`config.mk`:
```
export PLATFORM = ihp-sg13g2
export DESIGN_NAME = bcd_converter_seq
export DESIGN_NICKNAME = d
export VERILOG_FILES = /design/src/rtl/bcd_pkg.sv /design/src/rtl/bcd_digit_adj.sv /design/src/rtl/bcd_converter_seq.sv
export SDC_FILE = /design/constraint.sdc
export NUM_CORES = 1
export LEC_CHECK = 0
export BUFFER_PORTS_ARGS = -buffer_cell sg13g2_buf_4
export CAP_MARGIN = 40
export CELL_PAD_IN_SITES_DETAIL_PLACEMENT = 0
export CELL_PAD_IN_SITES_GLOBAL_PLACEMENT = 1
export CORE_MARGIN = 22
export CORE_UTILIZATION = 42
export CTS_BUF_LIST = sg13g2_buf_16
export CTS_CLUSTER_SIZE = 6
export DETAILED_ROUTE_END_ITERATION = 16
export PLACE_DENSITY_LB_ADDON = 0.1
export SYNTH_ARGS = -nofsm -noshare
export SYNTH_HDL_FRONTEND = slang
export SYNTH_SLANG_ARGS = --single-unit
```
`constraint.sdc`:
```
create_clock -name Clock -period 0.8 [get_ports Clock]
set_input_delay 0.04 -clock Clock [delete_from_list [all_inputs] [get_ports Clock]]
set_output_delay 0.04 -clock Clock [all_outputs]
set_load 0.02 [all_outputs]
```
`src/rtl/bcd_pkg.sv`:
```
// Shared types and constants for the sequential binary-to-BCD converter
// and the display wiring that consumes its packed digits.
package bcd_pkg;

   typedef enum logic [1:0] {
      IDLE   = 2'd0,
      SHIFT  = 2'd1,
      FINISH = 2'd2
   } state_e;

   localparam int BCD_DIGIT_W = 4;
   localparam int DEF_WIDTH   = 8;
   localparam int DEF_DIGITS  = 3;

endpackage

```
`src/rtl/bcd_digit_adj.sv`:
```
// Double-dabble digit correction: a nibble of 5 or more gets +3 before the shift.
module bcd_digit_adj
   import bcd_pkg::*;
(
   input  logic [BCD_DIGIT_W-1:0] d,
   output logic [BCD_DIGIT_W-1:0] q
);

   always_comb begin
      q = d;
      if (d >= BCD_DIGIT_W'(5)) q = d + BCD_DIGIT_W'(3);
   end

endmodule

```
`src/rtl/bcd_converter_seq.sv`:
```
// Iterative shift-add-3 binary-to-BCD converter, one bit per clock, start/busy/done handshake.
// Optional macro BCD_AUTO_TRIGGER_EN: start a conversion whenever bin differs from the last one latched.
module bcd_converter_seq
   import bcd_pkg::*;
#(
   parameter int WIDTH  = DEF_WIDTH,
   parameter int DIGITS = DEF_DIGITS
) (
   input  logic                            Clock,
   input  logic                            Reset_b,
   input  logic                            start,
   input  logic [WIDTH-1:0]                bin,
   output logic                            busy,
   output logic                            done,
   output logic [BCD_DIGIT_W*DIGITS-1:0]   bcd
);

   localparam int BW = BCD_DIGIT_W * DIGITS;
   localparam int CW = $clog2(WIDTH + 1);

   state_e          state_q, state_d;
   logic [WIDTH-1:0] shift_q, shift_d;
   logic [BW-1:0]   scratch_q, scratch_d, scratch_adj;
   logic [BW-1:0]   bcd_q, bcd_d;
   logic [CW-1:0]   count_q, count_d;
   logic            busy_q, busy_d;
   logic            done_q, done_d;
   logic            trig;

   for (genvar g = 0; g < DIGITS; g++) begin : g_adj
      bcd_digit_adj u_adj (
         .d (scratch_q[g*BCD_DIGIT_W +: BCD_DIGIT_W]),
         .q (scratch_adj[g*BCD_DIGIT_W +: BCD_DIGIT_W])
      );
   end

`ifdef BCD_AUTO_TRIGGER_EN
   logic [WIDTH-1:0] last_q, last_d;

   assign trig = start | (bin != last_q);

   always_comb begin
      last_d = last_q;
      if (state_q == IDLE && trig) last_d = bin;
   end

   always_ff @(posedge Clock or negedge Reset_b) begin
      if (!Reset_b) last_q <= '0;
      else          last_q <= last_d;
   end
`else
   assign trig = start;
`endif

   always_comb begin
      state_d   = state_q;
      shift_d   = shift_q;
      scratch_d = scratch_q;
      count_d   = count_q;
      bcd_d     = bcd_q;
      case (state_q)
         IDLE: begin
            if (trig) begin
               shift_d   = bin;
               scratch_d = '0;
               count_d   = CW'(WIDTH);
               state_d   = SHIFT;
            end
         end
         SHIFT: begin
            // Correct digits first, then move the next binary MSB into digit 0.
            {scratch_d, shift_d} = {scratch_adj, shift_q} << 1;
            count_d = count_q - CW'(1);
            if (count_q == CW'(1)) state_d = FINISH;
         end
         FINISH: begin
            bcd_d   = scratch_q;
            state_d = IDLE;
         end
         default: state_d = IDLE;
      endcase
      busy_d = (state_d != IDLE);
      done_d = (state_q == FINISH);
   end

   always_ff @(posedge Clock or negedge Reset_b) begin
      if (!Reset_b) begin
         state_q   <= IDLE;
         shift_q   <= '0;
         scratch_q <= '0;
         count_q   <= '0;
         bcd_q     <= '0;
         busy_q    <= 1'b0;
         done_q    <= 1'b0;
      end else begin
         state_q   <= state_d;
         shift_q   <= shift_d;
         scratch_q <= scratch_d;
         count_q   <= count_d;
         bcd_q     <= bcd_d;
         busy_q    <= busy_d;
         done_q    <= done_d;
      end
   end

   assign busy = busy_q;
   assign done = done_q;
   assign bcd  = bcd_q;

endmodule
```
Word level (Yosys, flattened, before mapping)
Index checks and enable logic that the tools add are counted.
{"block": "word_totals", "rom_bits": 0, "mem_count": 0, "ff_bits": 40, "mem_bits_rw": 0, "out_inout_bits": 14, "in_bits": 11, "latch_bits": 0}
{"block": "classes", "shift": 0, "div_mod_pow": 0, "reduce_logical": 4, "multipliers": 0, "magnitude_cmp": 3, "n_eq_ne": 4, "n_mux": 12, "n_bitwise": 0, "add_sub_neg": 4}
{"op": "one-hot mux 12 bit (2 select lines)", "n": 1}
{"op": "one-hot mux 8 bit (2 select lines)", "n": 1}
{"op": ">= comparator 4 x 3 -> 1 bit, second input constant", "n": 3}
{"op": "two-way mux 12 bit", "n": 1}
{"op": "two-way mux 4 bit", "n": 3}
{"op": "adder 4 x 2 -> 4 bit, second input constant", "n": 2}
{"op": "two-way mux 8 bit", "n": 1}
{"op": "one-hot mux 4 bit (2 select lines)", "n": 1}
{"op": "== test 4 x 1 -> 1 bit, second input constant", "n": 1}
{"op": "two-way mux 2 bit", "n": 2}
{"op": "one-hot mux 2 bit (2 select lines)", "n": 1}
{"op": "nonzero test 2 bit", "n": 2}
{"op": "subtractor 4 x 1 -> 4 bit, second input constant", "n": 1}
{"op": "adder 3 x 2 -> 3 bit, second input constant", "n": 1}
{"op": "two-way mux 3 bit", "n": 1}
{"op": "== test 2 x 1 -> 1 bit, second input constant", "n": 1}
{"op": "== test 2 bit, second input constant", "n": 1}
{"op": "zero test 2 bit", "n": 1}
{"op": "inequality test 2 bit, second input constant", "n": 1}
{"op": "AND reduction 2 bit", "n": 1}

Depth between registers and ports, before layout
Gate-level depths: netlist (run 1).
{"block": "depth", "depth_word": 4, "ltp_mapped": 6, "ltp_nobuf": 4}

Cells and area by module
From an unflattened synthesis (run 1), not the netlist that was laid out.
{"block": "hier_totals", "hier_cells": 185, "area_unflattened_um2": 3541.0}
{"mod": "bcd_converter_seq", "instances": 1, "cells_per_inst": 146, "area_each_um2": 3111.1}
{"mod": "bcd_digit_adj", "instances": 3, "cells_per_inst": 13, "area_each_um2": 143.3}

Worst setup path after synthesis (run 1)
No wires, ideal clock.
{"block": "synth_timing", "path_kind": "reg2reg", "start": "reg state_q[0]", "end": "reg scratch_q[7]", "n_path_buf": 2, "path_slack_ns": 0.011, "stages_incl_launch_ff": 6, "arrival_ns": 0.670, "cell_sequence": "dfrbpq_1 buf_16 nor2b_2 buf_8 nand3_1 nand3_1"}
{"block": "synth_via", "elab_chain_len": 3}
{"item": "start: declaration", "line": "bcd_converter_seq.sv:21", "rtl": "state_e state_q, state_d;"}
{"item": "start signal: assignment", "line": "bcd_converter_seq.sv:96", "rtl": "state_q <= state_d;"}
{"item": "== test 2 x 1 -> 1 bit / zero test 2 bit (equally long branches)", "line": "bcd_converter_seq.sv:61", "rtl": "case (state_q)"}
{"item": "nonzero test 2 bit (no source line) / inequality test 2 bit (equally long branches)"}
{"item": "AND reduction 2 bit (no source line)"}
{"item": "end signal: assignment", "line": "bcd_converter_seq.sv:98", "rtl": "scratch_q <= scratch_d;"}
{"item": "end: declaration", "line": "bcd_converter_seq.sv:23", "rtl": "logic [BW-1:0] scratch_q, scratch_d, scratch_adj;"}
Parallel ways exist; a longest one is shown, timed or not.
A chain may end at the register's enable or synchronous reset.

Worst setup path after layout (run 1)
{"block": "layout_timing", "start": "reg state_q[1]", "end": "reg scratch_q[3]"}
The elaborated chain is that of the path after synthesis.

==> impl_metrics.json, run 1 <==
{
  "drtPass1Iterations": 4,
  "antenna_cells": 0,
  "start_util_pct": 44.0,
  "row_count": 23,
  "clock-sinks": 40,
  "post-dp-hpwl_mm": 4.82,
  "coreArea_um2": 7890,
  "violations": "setup timing",
  "critPathLaunchType": "flip-flop",
  "dieWidth_um": 135,
  "synth_seq_area_share_pct": 56.5,
  "crit_arrival_ps": 850,
  "root_buffer": "buf_16",
  "layout.nets": 255,
  "nWellTaps": 0,
  "yosysWarningCount": 1,
  "drtIter0Drc": 52,
  "instances_no_fill": 242,
  "syn-instance-count": 181,
  "wl_metal4_um": 244,
  "cts_made_buffers": 9,
  "finalWirelength_mm": 6.37,
  "syn_to_final_growth_pct": 28.1,
  "cts_hold_buffers": 0,
  "viasPerCell": 6.55,
  "synth_area_um2": 3470,
  "antenna_found_initial": 0,
  "crit_type": "flip-flop to flip-flop",
  "ys_seq_elements": 40,
  "wl_per_cell_um": 26.3,
  "cap_violations": 0,
  "hold_path.class": "input port to asynchronous set/reset pin",
  "dr_wl_metal3_mm": 2.74,
  "ys_top_cells_by_area": "dfrbpq_1 (56%), o21ai_1 (7.8%), a22oi_1 (5.0%)",
  "period_share_pct": 100,
  "drive_above_1_share_pct": 23.6,
  "synth_cell_type_count": 27,
  "peakVddDrop_mv": 14.5,
  "setup_violations": 1,
  "synth_flop_cell": "dfrbpq_1",
  "pin_count": 25,
  "cp_slowest_cell": "dfrbpq_2",
  "metal2_length_mm": 3.39,
  "powerDensity_nw_per_um2": 1930,
  "power.total_w": 0.00857,
  "ant_nets": 0,
  "die_area_um2": 18200,
  "cp_max_fo": 6,
  "clk_latency_ps": 160,
  "synth_common_cells": "dfrbpq_1 (40), o21ai_1 (30), a22oi_1 (16), inv_1 (12), nand2_1 (12)",
  "hold_viol": 0,
  "grt_usage_pct": 5.12,
  "crit_path_end_kind": "flip-flop",
  "die_y_um": 135,
  "grt_pass1_vias": 1556,
  "cp.required_ps": 840,
  "rrSetupSlack_ps": -2,
  "postSynthAreaPerCell_um2": 19.2,
  "critPathMaxStageDelay_ps": 200,
  "grt_first_pass_wirelength_mm": 10.0,
  "fin_skew_ps": 6.67,
  "dp.cells": 226,
  "rsz0062_at_grt": "yes",
  "fmax_ghz": 1.25,
  "portBuffers": 24,
  "slew-limit-headroom_pct": 90.8,
  "synth_most_common_cell": "dfrbpq_1",
  "place_congestion": 0.489,
  "setup_slack_ps": -1.54,
  "htreeDepth": 3,
  "yosysTopAreaCell": "dfrbpq_1",
  "drv_fanout": 0,
  "clock_path_buffers": 2,
  "drc": 0,
  "run_status": "complete, but fails checks",
  "syn-num-nets": 192,
  "worst_pin_slew_ps": 230,
  "maxSlewViolCount": 0,
  "path_clk_slew_ps": 20,
  "netlist.area_leader.share_pct": 56.5,
  "grt.overflow.total": 0,
  "cp_cell_sequence": "nand2b_2, buf_2, or4_1, nand3_1",
  "vias": 1585,
  "grt_max_degree": 9,
  "tritoncts": "built",
  "period_minus_slack_ps": 802,
  "p_leak_nw": 251
}
## layout by cell type (no fill, tap or decap)
master / netlist / final
dfrbpq_1: 40 / 38
o21ai_1: 30 / 30
buf_4: 3 / 27
buf_1: 1 / 20
a22oi_1: 16 / 16
nand2_1: 12 / 12
inv_1: 12 / 11
nand3_1: 10 / 10
buf_16: 1 / 9
mux2_1: 8 / 8
a21o_1: 8 / 8
buf_2: 0 / 8
nor2_1: 6 / 6
nand3b_1: 5 / 5
buf_8: 3 / 5
or2_1: 4 / 4
or4_1: 3 / 3
a221oi_1: 3 / 3
nand2b_2: 2 / 2
a21oi_1: 2 / 2
nor2b_2: 2 / 2
nand2b_1: 2 / 2
nor3_1: 2 / 2
xnor2_1: 2 / 2
dfrbpq_2: 0 / 2
inv_2: 0 / 1
nor4_1: 1 / 1
and2_1: 1 / 1
nor2_2: 1 / 1
nor2b_1: 1 / 1
## layout make-up
type                            instances  area, um^2
Clock buffer                            9         408
Inverter                               12        67.1
Timing Repair Buffer                   60         728
Multi-Input combinational cell        121        1280
Fill cell                             415        3440
Sequential cell                        40        1960
## where the power goes
part           internal [W]  total [W]  switching (W)
sequential          0.00374    0.00416       0.000426
clock               0.00163    0.00226       0.000626
combinational       0.00111    0.00215        0.00104
total               0.00648    0.00857        0.00209
## final timing paths
path,cells past startpoint,startpoint,to
setup / recovery,4,state_q[1],scratch_q[3]
hold / removal,1,Reset_b,shift_q[6]
setup reg to reg,4,state_q[1],scratch_q[3]
hold reg to reg,2,bcd[10],bcd[10]
max in group asynchronous,2,Reset_b,shift_q[7]
min in group Clock,3,bin[0],shift_q[0]
## metal layers
metal / global-route usage, % / vias up / share of wire, %
Metal1: - / 808 / -
Metal3: 7.41 / 41 / 43
Metal4: 0.0528 / 0 / 3.8
Metal5: 0 / - / 0
Metal2: 13.8 / 736 / 53
## through the flow
step	hold WS [ps]	cell area (um^2)	util [%]	TNS, ps	worst slack (ps)
after floorplan	137	3470	-	0	10.8
after global placement	254	3930	49.9	-63.8	-9.68
after detailed placement	258	3930	49.9	-885	-78.6
after CTS	85.0	4410	55.9	0	4.99
final	94.4	4450	56.4	-1.54	-1.54
after global routing	88.1	4450	56.4	-585	-46.6
## logic make-up after synthesis
family	synth area share, %
flip-flops	56.5
multiplexers	4.18
AO/OA/AOI/OAI	17.5
buffers and inverters	6.69
XOR/XNOR	0.837
AND/OR/NAND/NOR	14.3
## state kept, by name, summed over array words and instances, names as in the netlist
name and flops:
busy 1, state_q 2, done 1, scratch_q 12, shift_q 8, count_q 4
bcd 12
## critical path: cells and delay by family, from the launching register on
| kind | cells | cell delay [ps] |
|---|---|---|
| AND/OR/NAND/NOR | 3 | 380 |
| flip-flops | 1 | 200 |
| buffers and inverters | 1 | 110 |
## what timing repair did
item	CTS	global route
setup buffers	4	4
resized for setup	8	4
pin swaps	2	9
hold endpoints to repair	0	0
endpoints found under the setup margin	25	26
cloned	0	0
Power figures use the tool's default switching activity.
==> run 2, diff against run 1 <==
- CELL_PAD_IN_SITES_DETAIL_PLACEMENT: 0 -> default
- CELL_PAD_IN_SITES_GLOBAL_PLACEMENT: 1 -> default
- CORE_UTILIZATION: 42 -> 51
- PLACE_DENSITY: default -> 0.76
- PLACE_DENSITY_LB_ADDON: 0.1 -> default
==> impl_metrics.json, run 2 (same netlist as run 1, synthesis figures left out) <==
{
  "run_status": "complete, but fails checks",
  "violations": "setup timing",
  "crit_type": "flip-flop to flip-flop",
  "cap_violations": 0,
  "syn_to_final_growth_pct": 27.7,
  "drtPass1Iterations": 4,
  "peakVddDrop_mv": 25.1,
  "layout.nets": 256,
  "die_area_um2": 16000,
  "clk_latency_ps": 160,
  "fin_skew_ps": 1.24,
  "setup_violations": 14,
  "post-dp-hpwl_mm": 4.50,
  "start_util_pct": 53.3,
  "grt_max_degree": 9,
  "path_clk_slew_ps": 20,
  "grt.overflow.total": 0,
  "metal2_length_mm": 3.53,
  "wl_metal4_um": 296,
  "wl_per_cell_um": 26.3,
  "worst_pin_slew_ps": 215,
  "rsz0062_at_grt": "yes",
  "final_common_cell": "dfrbpq_1",
  "clock_path_buffers": 2,
  "period_share_pct": 104,
  "maxSlewViolCount": 0,
  "ant_nets": 0,
  "finalWirelength_mm": 6.39,
  "cp.required_ps": 830,
  "powerDensity_nw_per_um2": 1940,
  "htreeDepth": 3,
  "top_layer": "Metal4",
  "critPathLaunchType": "flip-flop",
  "grt_usage_pct": 5.78,
  "cp_max_fo": 8,
  "place_area_um2": 3830,
  "grt_pass1_vias": 1551,
  "crit_path_end_kind": "flip-flop",
  "grt_first_pass_wirelength_mm": 10.1,
  "p_leak_nw": 169,
  "antenna_found_initial": 0,
  "slew-limit-headroom_pct": 91.4,
  "row_count": 21,
  "drv_fanout": 0,
  "dp.cells": 221,
  "coreArea_um2": 6520,
  "fmax_ghz": 1.20,
  "vias": 1620,
  "clock-sinks": 40,
  "drc": 0,
  "nWellTaps": 0,
  "drtIter0Drc": 168,
  "fin_area_um2": 4430,
  "hold_viol": 0,
  "portBuffers": 24,
  "final_util_pct": 68.0,
  "instances_no_fill": 243,
  "place_congestion": 0.510,
  "viasPerCell": 6.67,
  "setup_tns_ps": -200,
  "hold_ws_ps": 88.3,
  "pin_count": 25,
  "setup_slack_ps": -30.3,
  "drive_above_1_share_pct": 24.3,
  "cts_made_buffers": 9,
  "root_buffer": "buf_16",
  "period_minus_slack_ps": 830,
  "die_y_um": 126,
  "tritoncts": "built",
  "dieWidth_um": 126,
  "dr_wl_metal3_mm": 2.56,
  "final_cell_mix": "dfrbpq_1 (37), o21ai_1 (30), buf_4 (26)",
  "crit_arrival_ps": 860,
  "hold_path.class": "input port to asynchronous set/reset pin",
  "antenna_cells": 0
}
-- run 2: cell types whose count changed in the layout (fill, tap and decap cells not counted), sizes merged --
cell,change
buf,+1
-- run 2: per-stage QoR --
stage | power (W) | setup slack (ps)
floorplan | 0.00544 | 10.8
global placement | 0.00595 | -42.7
detailed placement | 0.00606 | -83.6
CTS | 0.00844 | -24.2
global route | 0.00900 | -67.5
finish | 0.00860 | -30.3
-- run 2: path summary, 6_finish.rpt --
check	startpoint	to	slack [ps]	depth (start not counted)
hold / removal	Reset_b	shift_q[7]	90	1
max in group asynchronous	Reset_b	count_q[2]	430	2
setup reg to reg	state_q[0]	shift_q[5]	-30	5
setup / recovery	state_q[0]	shift_q[5]	-30	5
min in group Clock	bin[0]	shift_q[0]	100	3
hold reg to reg	bcd[8]	bcd[8]	280	2
-- run 2: where the power goes --
part	internal [W]	switching (W)	total [W]
Clock	0.00163	0.000615	0.00225
Sequential	0.00374	0.000451	0.00419
Combinational	0.00110	0.00106	0.00216
-- run 2: timing repair --
action / CTS / global route
hold buffers: 0 / 0
pin swaps: 1 / 2
gates cloned: 0 / 0
resized for setup: 5 / 17
endpoints found under the setup margin: 23 / 32
setup buffers: 10 / 3
-- run 2: final cells by class --
cell class,count,area (um^2)
clock buffers,9,408
fillers,288,2080
inverters,12,67.1
multi-input cells,121,1310
flip-flops and latches,40,1970
repair buffers,61,679
-- run 2: worst max-delay path, stage by stage (launching register included) --
cell      delay, ps
dfrbpq_2        220
buf_2           100
nor2b_2         130
buf_4           130
a22oi_1          70
o21ai_1          50
-- run 2: routing by layer --
| layer | up-vias | track usage [%] |
|---|---|---|
| Metal5 | - | 0 |
| Metal4 | 0 | 0.0297 |
| Metal3 | 52 | 7.81 |
| Metal2 | 757 | 16.4 |
| Metal1 | 811 | - |
==> run 3, diff against run 2 <==
- PLACE_DENSITY: 0.76 -> 0.73
==> impl_metrics.json, run 3 (same netlist as run 1, synthesis figures left out) <==
{
  "ant_nets": 0,
  "use_metal2_pct": 16.3,
  "final_util_pct": 69.6,
  "vias": 1617,
  "run_status": "complete, but fails checks",
  "tritoncts": "built",
  "final_cell_mix": "dfrbpq_1 (37), o21ai_1 (30), buf_4 (25)",
  "wl_metal4_um": 205,
  "final_common_cell": "dfrbpq_1",
  "syn_to_final_growth_pct": 30.6,
  "portBuffers": 24,
  "pwr-share-seq_pct": 48.3,
  "power_frac_clock_pct": 25.9,
  "nWellTaps": 0,
  "drtPass1Iterations": 4,
  "die_area_um2": 16000,
  "clk_latency_ps": 160,
  "root_buffer": "buf_16",
  "cts_made_buffers": 9,
  "drive_above_1_share_pct": 26.0,
  "grt.overflow.total": 0,
  "crit_arrival_ps": 890,
  "hold_path.class": "input port to asynchronous set/reset pin",
  "post-dp-hpwl_mm": 4.68,
  "coreArea_um2": 6520,
  "p_sw_w": 0.00216,
  "finalWirelength_mm": 6.48,
  "wl_per_cell_um": 26.8,
  "clock_path_buffers": 2,
  "worst_pin_slew_ps": 235,
  "cap_violations": 0,
  "cts_hold_buffers": 0,
  "fin_skew_ps": 1.26,
  "rsz0062_at_grt": "yes",
  "grt_max_degree": 9,
  "slew-limit-headroom_pct": 90.6,
  "swShare_pct": 24.8,
  "htreeDepth": 3,
  "violations": "setup timing",
  "critPathLaunchType": "flip-flop",
  "setup_violations": 6,
  "p_int_w": 0.00654,
  "use_metal3_pct": 8.12,
  "place_congestion": 0.513,
  "peakVddDrop_mv": 17.0,
  "cp_max_fo": 8,
  "powerDensity_nw_per_um2": 1920,
  "path_clk_slew_ps": 20,
  "hold_ws_ps": 93.4,
  "grt-busiest-layer": "Metal2",
  "hold_viol": 0,
  "start_util_pct": 53.3,
  "dpl_worst_slack_ps": -52.3,
  "setup_slack_ps": -45.5,
  "pin_count": 25,
  "grt_usage_pct": 5.84,
  "dieWidth_um": 126,
  "maxSlewViolCount": 0,
  "dr_wl_metal3_mm": 2.65,
  "drc": 0,
  "die_y_um": 126,
  "antenna_cells": 0,
  "fin_area_um2": 4530,
  "fill_cells": 277,
  "period_share_pct": 106,
  "drv_fanout": 0,
  "crit_path_end_kind": "flip-flop",
  "drtIter0Drc": 137,
  "place_area_um2": 3880,
  "layout.nets": 255,
  "grt_pass1_vias": 1580,
  "fmax_ghz": 1.18,
  "clock-sinks": 40,
  "antenna_found_initial": 0,
  "p_leak_nw": 168,
  "viasPerCell": 6.68,
  "period_minus_slack_ps": 845,
  "power.total_w": 0.00870,
  "crit_type": "flip-flop to flip-flop",
  "gr-usage-metal4_pct": 0,
  "power.share.combinational_pct": 25.7,
  "row_count": 21,
  "grt_first_pass_wirelength_mm": 10.3,
  "cp.required_ps": 840,
  "metal2_length_mm": 3.63
}
[run 3: cell types whose count changed in the layout (fill, tap and decap cells not counted), sizes merged]
cell and change:
buf -1
[run 3: worst paths after layout]
check,to,from,cells past startpoint,slack (ps)
worst min register to register,bcd[10],bcd[10],2,280
worst max register to register,scratch_q[1],state_q[0],5,-50
worst max-delay path,scratch_q[1],state_q[0],5,-50
min in group Clock,shift_q[7],bin[7],3,100
worst min-delay path,scratch_q[0],Reset_b,1,90
max in group asynchronous,scratch_q[8],Reset_b,2,410
[run 3: layer usage]
metal / vias up / part of all wire (%)
Metal5: - / 0
Metal2: 767 / 56
Metal3: 42 / 41
Metal1: 808 / -
Metal4: 0 / 3.2
[run 3: critical path, stage by stage (launching register included)]
cell	delay, ps
dfrbpq_2	220
buf_1	90
nand2b_2	120
buf_1	100
a221oi_1	90
a21o_1	100
[run 3: cell type report]
type,instances,area [um^2],share of cell area [%]
flip-flops and latches,40,1970,43.3
multi-input cells,121,1300,28.7
repair buffers,60,793,17.5
clock buffers,9,408,9.00
inverters,12,67.1,1.48
[run 3: what timing repair did]
| item | CTS | global route |
|---|---|---|
| setup endpoints to repair | 29 | 27 |
| setup buffers | 2 | 9 |
| cloned | 0 | 0 |
| resized for setup | 10 | 12 |
| pin swaps | 1 | 7 |
[run 3: stage by stage]
stage                     setup TNS [ps]  std cells
final                               -101        242
after global routing                -578        242
after CTS                              0        233
after detailed placement            -559        222
after global placement             -30.0        222
after floorplan                        0        181
[run 3: power by group through the flow]
stage / registers (W) / logic (W) / clock network (W)
global placement: 0.00414 / 0.00190 / 0
finish: 0.00420 / 0.00224 / 0.00226
floorplan: 0.00417 / 0.00127 / 0
CTS: 0.00418 / 0.00204 / 0.00228
detailed placement: 0.00418 / 0.00196 / 0
global route: 0.00427 / 0.00244 / 0.00236
